## config.mk

```make
export PLATFORM = asap7
export DESIGN_NAME = bitonic_stream_adapter_flat
export DESIGN_NICKNAME = d
export VERILOG_FILES = /design/src/rtl/bitonic_stream_adapter_if.sv /design/src/rtl/bitonic_stream_adapter.sv /design/src/flat_wrapper.sv
export SDC_FILE = /design/constraint.sdc
export NUM_CORES = 1
export LEC_CHECK = 0
export BUFFER_PORTS_ARGS = -buffer_cell BUFx3_ASAP7_75t_R
export CORE_UTILIZATION = 49
export CORNER = BC
export DETAILED_ROUTE_END_ITERATION = 6
export MAX_ROUTING_LAYER = M5
export PLACE_DENSITY_LB_ADDON = 0.12
export SYNTH_ARGS = -nofsm -noshare
export SYNTH_HDL_FRONTEND = slang
export SYNTH_SLANG_ARGS = --single-unit
```

## constraint.sdc

```tcl
# times in ps, capacitances in fF
create_clock -name clk -period 210 [get_ports clk]
set_input_delay 63 -clock clk [delete_from_list [all_inputs] [get_ports clk]]
set_output_delay 63 -clock clk [all_outputs]
set_load 1 [all_outputs]
```

## src/rtl/bitonic_stream_adapter_if.sv

```systemverilog
// rtl/bitonic_stream_adapter_if.sv - upstream, sort-block and downstream signals of the adapter
interface bitonic_stream_adapter_if #(
   parameter int DATA_WIDTH  = 8,
   parameter int BLOCK_DEPTH = 1
);
   localparam int N = 2 ** BLOCK_DEPTH;

   logic [DATA_WIDTH-1:0]   in_data;
   logic                    in_valid;
   logic                    in_ready;
   logic [N*DATA_WIDTH-1:0] blk_data_in;
   logic                    blk_valid;
   logic [N*DATA_WIDTH-1:0] blk_data_out;
   logic                    blk_done;
   logic [DATA_WIDTH-1:0]   out_data;
   logic                    out_valid;
   logic                    out_ready;

   modport master (
      input  in_data, in_valid, blk_data_out, blk_done, out_ready,
      output in_ready, blk_data_in, blk_valid, out_data, out_valid
   );

   modport slave (
      output in_data, in_valid, blk_data_out, blk_done, out_ready,
      input  in_ready, blk_data_in, blk_valid, out_data, out_valid
   );
endinterface

```

## src/rtl/bitonic_stream_adapter.sv

```systemverilog
// rtl/bitonic_stream_adapter.sv - serialises elements into a sort-block word and streams the result back out
module bitonic_stream_adapter #(
   parameter int DATA_WIDTH  = 8,
   parameter int BLOCK_DEPTH = 1,
   parameter int TIMEOUT     = 64
) (
   input  logic                         clk,
   input  logic                         reset,
   bitonic_stream_adapter_if.master     bus,
   output logic                         timeout_err
);
   localparam int N      = 2 ** BLOCK_DEPTH;
   localparam int CNT_W  = (BLOCK_DEPTH > 0) ? BLOCK_DEPTH : 1;
   localparam int WAIT_W = $clog2(TIMEOUT + 1);
   localparam logic [CNT_W-1:0]  LAST_IDX  = CNT_W'(N - 1);
   localparam logic [WAIT_W-1:0] WAIT_LAST = WAIT_W'(TIMEOUT - 1);

   typedef enum logic [1:0] {FILL, LAUNCH, WAIT, DRAIN} state_t;

   state_t                  state, state_next;
   logic [CNT_W-1:0]        elem_cnt;
   logic [CNT_W-1:0]        out_idx;
   logic [WAIT_W-1:0]       wait_cnt;
   logic [N*DATA_WIDTH-1:0] data_reg;
   logic [N*DATA_WIDTH-1:0] result_reg;
   logic                    terr_q;
   logic                    in_fire, out_fire, capture, timed_out;

   always_ff @(posedge clk) begin
      if (reset) state <= FILL;
      else       state <= state_next;
   end

   // blk_done is only looked at in WAIT, so strobes in other states fall through untouched
   always_comb begin
      state_next    = state;
      in_fire       = 1'b0;
      out_fire      = 1'b0;
      capture       = 1'b0;
      timed_out     = 1'b0;
      bus.in_ready  = 1'b0;
      bus.blk_valid = 1'b0;
      bus.out_valid = 1'b0;
      case (state)
         FILL: begin
            bus.in_ready = 1'b1;
            in_fire      = bus.in_valid;
            if (bus.in_valid && elem_cnt == LAST_IDX) state_next = LAUNCH;
         end
         LAUNCH: begin
            bus.blk_valid = 1'b1;
            state_next    = WAIT;
         end
         WAIT: begin
            if (bus.blk_done) begin
               capture    = 1'b1;
               state_next = DRAIN;
            end else if (wait_cnt == WAIT_LAST) begin
               timed_out  = 1'b1;
               state_next = FILL;
            end
         end
         DRAIN: begin
            bus.out_valid = 1'b1;
            out_fire      = bus.out_ready;
            if (bus.out_ready && out_idx == LAST_IDX) state_next = FILL;
         end
         default: state_next = FILL;
      endcase
      if (reset) begin
         in_fire       = 1'b0;
         out_fire      = 1'b0;
         capture       = 1'b0;
         timed_out     = 1'b0;
         bus.in_ready  = 1'b0;
         bus.blk_valid = 1'b0;
         bus.out_valid = 1'b0;
      end
   end

   always_ff @(posedge clk) begin
      if (reset) begin
         elem_cnt   <= '0;
         out_idx    <= '0;
         wait_cnt   <= '0;
         data_reg   <= '0;
         result_reg <= '0;
         terr_q     <= 1'b0;
      end else begin
         if (in_fire) begin
            data_reg[elem_cnt*DATA_WIDTH +: DATA_WIDTH] <= bus.in_data;
            elem_cnt <= (elem_cnt == LAST_IDX) ? '0 : elem_cnt + CNT_W'(1);
         end
         if (state == LAUNCH)    wait_cnt <= '0;
         else if (state == WAIT) wait_cnt <= wait_cnt + WAIT_W'(1);
         if (capture)   result_reg <= bus.blk_data_out;
         if (timed_out) terr_q     <= 1'b1;
         if (out_fire) begin
            out_idx <= (out_idx == LAST_IDX) ? '0 : out_idx + CNT_W'(1);
         end
      end
   end

   assign bus.blk_data_in = reset ? '0 : data_reg;
   assign bus.out_data    = reset ? '0 : result_reg[out_idx*DATA_WIDTH +: DATA_WIDTH];
   assign timeout_err     = terr_q & ~reset;
endmodule

```

## src/flat_wrapper.sv

```systemverilog
// flat-port wrapper written by rule: the top's interface ports become plain ports
module bitonic_stream_adapter_flat 
#(
   parameter int DATA_WIDTH  = 8,
   parameter int BLOCK_DEPTH = 1,
   parameter int TIMEOUT     = 64
)
  (clk, reset, timeout_err, bus_in_data, bus_in_valid, bus_blk_data_out, bus_blk_done, bus_out_ready, bus_in_ready, bus_blk_data_in, bus_blk_valid, bus_out_data, bus_out_valid);
  bitonic_stream_adapter_if #(.DATA_WIDTH(DATA_WIDTH), .BLOCK_DEPTH(BLOCK_DEPTH)) bus_i ();
  input  logic clk;
  input  logic reset;
  output logic timeout_err;
  input wire logic [$bits(bus_i.in_data)-1:0] bus_in_data;
  input wire logic [$bits(bus_i.in_valid)-1:0] bus_in_valid;
  input wire logic [$bits(bus_i.blk_data_out)-1:0] bus_blk_data_out;
  input wire logic [$bits(bus_i.blk_done)-1:0] bus_blk_done;
  input wire logic [$bits(bus_i.out_ready)-1:0] bus_out_ready;
  output wire logic [$bits(bus_i.in_ready)-1:0] bus_in_ready;
  output wire logic [$bits(bus_i.blk_data_in)-1:0] bus_blk_data_in;
  output wire logic [$bits(bus_i.blk_valid)-1:0] bus_blk_valid;
  output wire logic [$bits(bus_i.out_data)-1:0] bus_out_data;
  output wire logic [$bits(bus_i.out_valid)-1:0] bus_out_valid;
  assign bus_i.in_data = bus_in_data;
  assign bus_i.in_valid = bus_in_valid;
  assign bus_i.blk_data_out = bus_blk_data_out;
  assign bus_i.blk_done = bus_blk_done;
  assign bus_i.out_ready = bus_out_ready;
  assign bus_in_ready = bus_i.in_ready;
  assign bus_blk_data_in = bus_i.blk_data_in;
  assign bus_blk_valid = bus_i.blk_valid;
  assign bus_out_data = bus_i.out_data;
  assign bus_out_valid = bus_i.out_valid;
  bitonic_stream_adapter #(.DATA_WIDTH(DATA_WIDTH), .BLOCK_DEPTH(BLOCK_DEPTH), .TIMEOUT(TIMEOUT)) u_core (.clk(clk), .reset(reset), .bus(bus_i), .timeout_err(timeout_err));
endmodule
```

==> flow_metrics.env, run 1 <==
export IMPL_rrSetupSlack_ps=40
export IMPL_cp_num_cells=4
export IMPL_path_buf_inv=2
export IMPL_placed_area_um2=35.8
export IMPL_placedCellCount=330
export IMPL_hold_viol_final=0
export IMPL_antenna_cells=0
export IMPL_ctsRootBufferMaster="BUFx2"
export IMPL_reg2reg_depth=5
export IMPL_syn_to_final_growth_pct=24.3
export IMPL_cts_tree="done"
export IMPL_clockBufferDepth=2
export IMPL_clkSinkCount=44
export IMPL_cp_start_kind="flop"
export IMPL_cp_max_fo=18
export IMPL_layout_common_cells="BUFx3 (67), DFFHQNx1 (42), NAND2x1 (36), OA211x2 (36), NOR2x1 (21)"
export IMPL_rsz0062_at_grt="true"
export IMPL_criticalPathCategory="flop to output pin"
export IMPL_layout_cells_non_filler=340
export IMPL_fp_coreArea_um2=58.4
export IMPL_synth_avg_cell_area_um2=0.133
export IMPL_timing_hold_ws_ps=35.1
export IMPL_finalWirelength_um=528
export IMPL_crit_path_cell_trace="BUFx6f > NAND2x1 > OA211x2 > BUFx3"
export IMPL_violations="setup timing"
export IMPL_cellPowerDensity_nw_per_um2=26000
export IMPL_ys_seq_elements=44
export IMPL_critical_path_top_delay_family="flip-flops"
export IMPL_drive_gt1_frac=0.479
export IMPL_r2r_end="u_core.result_reg[1]"
export IMPL_ys_warn_count=1
export IMPL_crit_path_max_incr_delay_ps=42
export IMPL_h_tree_depth=2
export IMPL_power_frac_seq=0.480
export IMPL_portBuffers=56
export IMPL_grt_max_degree=33
export IMPL_crit_end="bus_out_data[5]"
export IMPL_clock_latency_ps=39
export IMPL_endpoint_kind="output pin"
export IMPL_synth_cell_type_count=24
export IMPL_maxSlewHeadroom=0.861
export IMPL_period_share=1.02
export IMPL_grt_pass1_wl_um=879
export IMPL_combPwrFrac=0.389
export IMPL_antenna_left=0
export IMPL_die_x_um=9.77
export IMPL_tightest_slew_ps=44.3
export IMPL_period_needed_ps=214
export IMPL_firstDrtPassIters=3
export IMPL_clkTransAtPathRegs_ps=26
export IMPL_intPower_mw=0.653
export IMPL_switchingPower_mw=0.303
export IMPL_grt_usage=0.0908
export IMPL_dr_wl_m3_um=225
export IMPL_synth_cells=222
export IMPL_start_util=0.506
export IMPL_fin_util=0.629
export IMPL_place_gp_congestion=0.579
export IMPL_dp_hpwl_um=391
export IMPL_setup_tns_ps=-28.2
export IMPL_die_area_um2=95.4
export IMPL_wire_per_inst_um=1.55
export IMPL_crit_path_start="u_core.out_idx"
export IMPL_cellLeakagePower_nw=24.7
export IMPL_fin_area_um2=36.7
export IMPL_fmax_ghz=4.67
export IMPL_setup_viol=8
export IMPL_slowest_stage="DFFHQNx1"
export IMPL_dr_wl_m4_um=34
export IMPL_final_net_count=315
export IMPL_status="finished with violations"
export IMPL_r2r_start="u_core.state[1]"
export IMPL_synth_area_um2=29.6
export IMPL_die_y_um=9.77
export IMPL_synth_seq_area_share=0.434
export IMPL_fin_skew_ps=3.67
export IMPL_postLayoutSetupSlackWorst_ps=-4.14
export IMPL_drc=0
export IMPL_hold_path_class="primary input to flop"
export IMPL_syn_nets=251
export IMPL_crit_arrival_ps=151
export IMPL_critPathRequiredTime_ps=147
export IMPL_drv_cap=0
export IMPL_grt_overflow_total=0
export IMPL_ios=57
export IMPL_cts_made_buffers=5
export IMPL_final_max_slew_viol_count=0
export IMPL_p_clk_frac=0.131
export IMPL_p_sw_frac=0.317
export IMPL_avgViaCountPerCell=6.19
export IMPL_std_cell_rows=28
export IMPL_final_common_cell="BUFx3"
export IMPL_peakVddDrop_mv=5.27
export IMPL_wl_m2_um=245
export IMPL_grt_pass1_vias=1979
export IMPL_drt_initial_drc_count=29
export IMPL_via_count=2104
==> worst min path at each step <==
stage | from | end | slack (ps) | depth (start not counted)
3_3_place_gp | u_core.terr_q | u_core.terr_q | 37 | 1
2_1_floorplan | u_core.terr_q | u_core.terr_q | 37 | 1
5_1_grt | bus_in_data[7] | u_core.data_reg[15] | 33 | 2
4_1_cts | bus_in_data[1] | u_core.data_reg[9] | 34 | 2
6_report | bus_in_data[7] | u_core.data_reg[15] | 35 | 2
3_5_place_dp | u_core.terr_q | u_core.terr_q | 38 | 1
==> per-stage QoR <==
step	setup slack (ps)	total power [mW]
after floorplan	1.41	0.757
after global placement	-3.45	0.813
after detailed placement	-5.98	0.814
after CTS	-4.74	0.948
after global routing	-10.3	0.984
final	-4.14	0.955
==> metal layers <==
metal  up-vias  GRT usage  share of wire
M1         874          -              -
M6           0          -              0
M5           0     0.0251          0.042
M3          92      0.121           0.43
M4          31     0.0270          0.064
M2        1107      0.170           0.46
M7           -          -              0
==> Yosys cell counts <==
cell type,number,area [µm²]
BUFx3,3,0.262
INVx1,16,0.700
OAI21x1,2,0.233
DFFHQNx1,44,12.8
XOR2x2,2,0.321
BUFx6f,2,0.292
OR5x1,2,0.233
AO21x1,9,0.787
XNOR2x1,1,0.175
OR4x1,6,0.612
NAND2x1,36,3.15
AOI21x1,2,0.233
XNOR2x2,1,0.160
OR3x1,5,0.437
AND2x2,12,1.05
BUFx2,9,0.656
BUFx12f,1,0.262
AND3x1,7,0.612
INVx2,1,0.0583
NAND2x2,1,0.146
OA21x2,2,0.204
OA211x2,36,4.20
NOR2x1,21,1.84
OR3x2,1,0.102
==> power groups by stage <==
stage / Combinational (mW) / Clock, mW / Sequential, mW
2_1_floorplan: 0.294 / 0 / 0.463
3_3_place_gp: 0.335 / 0 / 0.479
3_5_place_dp: 0.335 / 0 / 0.478
4_1_cts: 0.363 / 0.126 / 0.459
5_1_grt: 0.389 / 0.133 / 0.462
6_report: 0.372 / 0.125 / 0.459
==> logic make-up (layout without fill, tap and decap cells) <==
group	count (synthesis)	count (layout)	synth area share
xor gates and xnor gates	4	4	0.0222
and+or+nand+nor	91	91	0.277
DFF	44	44	0.434
AOI/OAI and AO/OA	51	51	0.191
buffers and inverters	32	94	0.0755
==> worst register-to-register path, stage delays in order, from the launching register on <==
cell      delay [ps]
DFFHQNx2          55
BUFx3             22
OR3x2             25
BUFx6f            22
NAND2x1           18
OA211x2           20
==> final cells by class <==
class	count	area, µm²
Fill cell	331	21.6
Multi-Input combinational cell	146	14.5
Sequential cell	44	12.9
Timing Repair Buffer	72	6.59
Tap cell	56	1.63
Inverter	17	0.802
Clock buffer	5	0.365
==> repair_timing <==
item	CTS	global route
resized for setup	7	0
setup buffers	3	2
pin swaps	0	1
endpoints found under the setup margin	11	9
hold buffers	0	0
Note: power is estimated with default switching activity, not from simulation.
==> run 2, diff against run 1 <==
Settings changed: BUFFER_PORTS_ARGS -buffer_cell BUFx3_ASAP7_75t_R to -buffer_cell BUFx2_ASAP7_75t_R, CORE_MARGIN from default to 2.
==> run 2 against run 1 <==
Net effect: the flow still finishes with violations (setup timing); critical path type unchanged; clock power is 34% higher; sequential share of layout area increased by 0.28 points; cell count increased by 1.2%; setup slack worse by 1.4 ps; utilization decreased by 0.060 points; combinational power shrank 3%.
==> flow_metrics.env, run 2 (synthesized netlist as in run 1, its figures left out) <==
export IMPL_status="finished with violations"
export IMPL_violations="setup timing"
export IMPL_final_net_count=317
export IMPL_clockBufferDepth=2
export IMPL_final_max_slew_viol_count=0
export IMPL_clock_latency_ps=40
export IMPL_via_count=2140
export IMPL_r2r_end="u_core.result_reg[5]"
export IMPL_hold_viol_final=0
export IMPL_crit_path_max_incr_delay_ps=48
export IMPL_fin_skew_ps=4.26
export IMPL_rrSetupSlack_ps=31
export IMPL_die_x_um=11.8
export IMPL_timing_hold_ws_ps=35.2
export IMPL_dp_hpwl_um=439
export IMPL_setup_viol=8
export IMPL_drv_cap=0
export IMPL_layout_cells_non_filler=344
export IMPL_final_common_cell="BUFx2"
export IMPL_maxSlewHeadroom=0.853
export IMPL_drc=0
export IMPL_critical_path_top_delay_family="flip-flops"
export IMPL_syn_to_final_growth_pct=23.3
export IMPL_cellLeakagePower_nw=23.8
export IMPL_period_share=1.03
export IMPL_cts_tree="done"
export IMPL_dr_wl_m4_um=63
export IMPL_h_tree_depth=2
export IMPL_portBuffers=56
export IMPL_cellPowerDensity_nw_per_um2=27100
export IMPL_peakVddDrop_mv=6.40
export IMPL_ios=57
export IMPL_die_y_um=11.8
export IMPL_ctsRootBufferMaster="BUFx2"
export IMPL_avgViaCountPerCell=6.22
export IMPL_cts_made_buffers=5
export IMPL_endpoint_kind="output pin"
export IMPL_reg2reg_depth=6
export IMPL_grt_usage=0.0673
export IMPL_drive_gt1_frac=0.486
export IMPL_die_area_um2=138
export IMPL_antenna_cells=0
export IMPL_crit_end="bus_out_data[7]"
export IMPL_r2r_start="u_core.state[0]"
export IMPL_fmax_ghz=4.64
export IMPL_hold_path_class="primary input to flop"
export IMPL_grt_overflow_total=0
export IMPL_dr_wl_m3_um=246
export IMPL_start_util=0.510
export IMPL_crit_path_start="u_core.out_idx"
export IMPL_num_fill_cells=330
export IMPL_placedCellCount=331
export IMPL_path_buf_inv=2
export IMPL_antenna_left=0
export IMPL_wl_m2_um=239
export IMPL_crit_path_cell_trace="BUFx6f > NAND2x1 > OA211x2 > BUFx3"
export IMPL_fp_coreArea_um2=58.0
export IMPL_slowest_stage="DFFHQNx1"
export IMPL_grt_max_degree=33
export IMPL_criticalPathCategory="flop to output pin"
export IMPL_layout_common_cells="BUFx2 (55), DFFHQNx1 (42), NAND2x1 (36), OA211x2 (36)"
export IMPL_clkSinkCount=44
export IMPL_finalWirelength_um=597
export IMPL_drt_initial_drc_count=72
export IMPL_power_mw=0.990
export IMPL_firstDrtPassIters=3
export IMPL_place_ws_ps=-5.95
export IMPL_postLayoutSetupSlackWorst_ps=-5.54
export IMPL_cp_max_fo=5
export IMPL_wire_per_inst_um=1.74
export IMPL_ctsHoldBuffers=0
export IMPL_critPathRequiredTime_ps=147
export IMPL_grt_pass1_vias=2062
export IMPL_grt_pass1_wl_um=926
export IMPL_crit_arrival_ps=153
export IMPL_period_needed_ps=216
export IMPL_cp_num_cells=4
export IMPL_place_gp_congestion=0.611
export IMPL_setup_tns_ps=-40.2
export IMPL_cp_start_kind="flop"
export IMPL_std_cell_rows=28
export IMPL_clkTransAtPathRegs_ps=27
export IMPL_rsz0062_at_grt="true"
export IMPL_tightest_slew_ps=46.9
[run 2: cell type report]
| type | count | area (µm²) | share of cell area |
|---|---|---|---|
| Inverter | 17 | 0.802 | 0.0220 |
| Clock buffer | 7 | 0.671 | 0.0184 |
| Sequential cell | 44 | 12.9 | 0.353 |
| Tap cell | 56 | 1.63 | 0.0448 |
| Timing Repair Buffer | 74 | 5.99 | 0.164 |
| Multi-Input combinational cell | 146 | 14.5 | 0.398 |
[run 2: how the worst min path moves through the flow]
stage                        start                   to  slack [ps]  cells past startpoint
global route        bus_in_data[4]  u_core.data_reg[12]          33                      2
detailed placement   u_core.terr_q        u_core.terr_q          38                      1
floorplan            u_core.terr_q        u_core.terr_q          37                      1
finish              bus_in_data[2]  u_core.data_reg[10]          35                      2
global placement     u_core.terr_q        u_core.terr_q          37                      1
CTS                 bus_in_data[2]  u_core.data_reg[10]          34                      2
[run 2: worst reg2reg max path: cells and delay by family, from the launching register on]
kind,cells,stage delay (ps)
buf+inv,3,47
flops,1,55
compound gates,1,20
simple gates,2,50
[run 2: metrics by stage]
step / area [µm²] / util
after floorplan: 29.6 / -
after global placement: 35.0 / 0.604
after detailed placement: 35.0 / 0.604
after CTS: 36.2 / 0.624
after global routing: 36.5 / 0.629
final: 36.5 / 0.629
[run 2: timing repair]
item                                   CTS  global route
setup buffers                            3             1
gates cloned                             0             2
endpoints found under the hold margin    0             0
pin swaps                                0            11
resized for setup                       15             1
setup endpoints to repair               11             9
[run 2: metal layers]
metal	vias to the layer above	share of wire	GRT usage
M6	0	0	-
M4	38	0.11	0.0311
M5	0	0.080	0.0293
M1	881	-	-
M3	113	0.41	0.0874
M2	1108	0.40	0.109
M7	-	0	-
[run 2: where the power goes]
part,internal [mW],switching (mW),total (mW)
registers,0.411,0.0475,0.459
clock network,0.0706,0.0978,0.168
logic,0.198,0.164,0.362
total,0.680,0.310,0.990
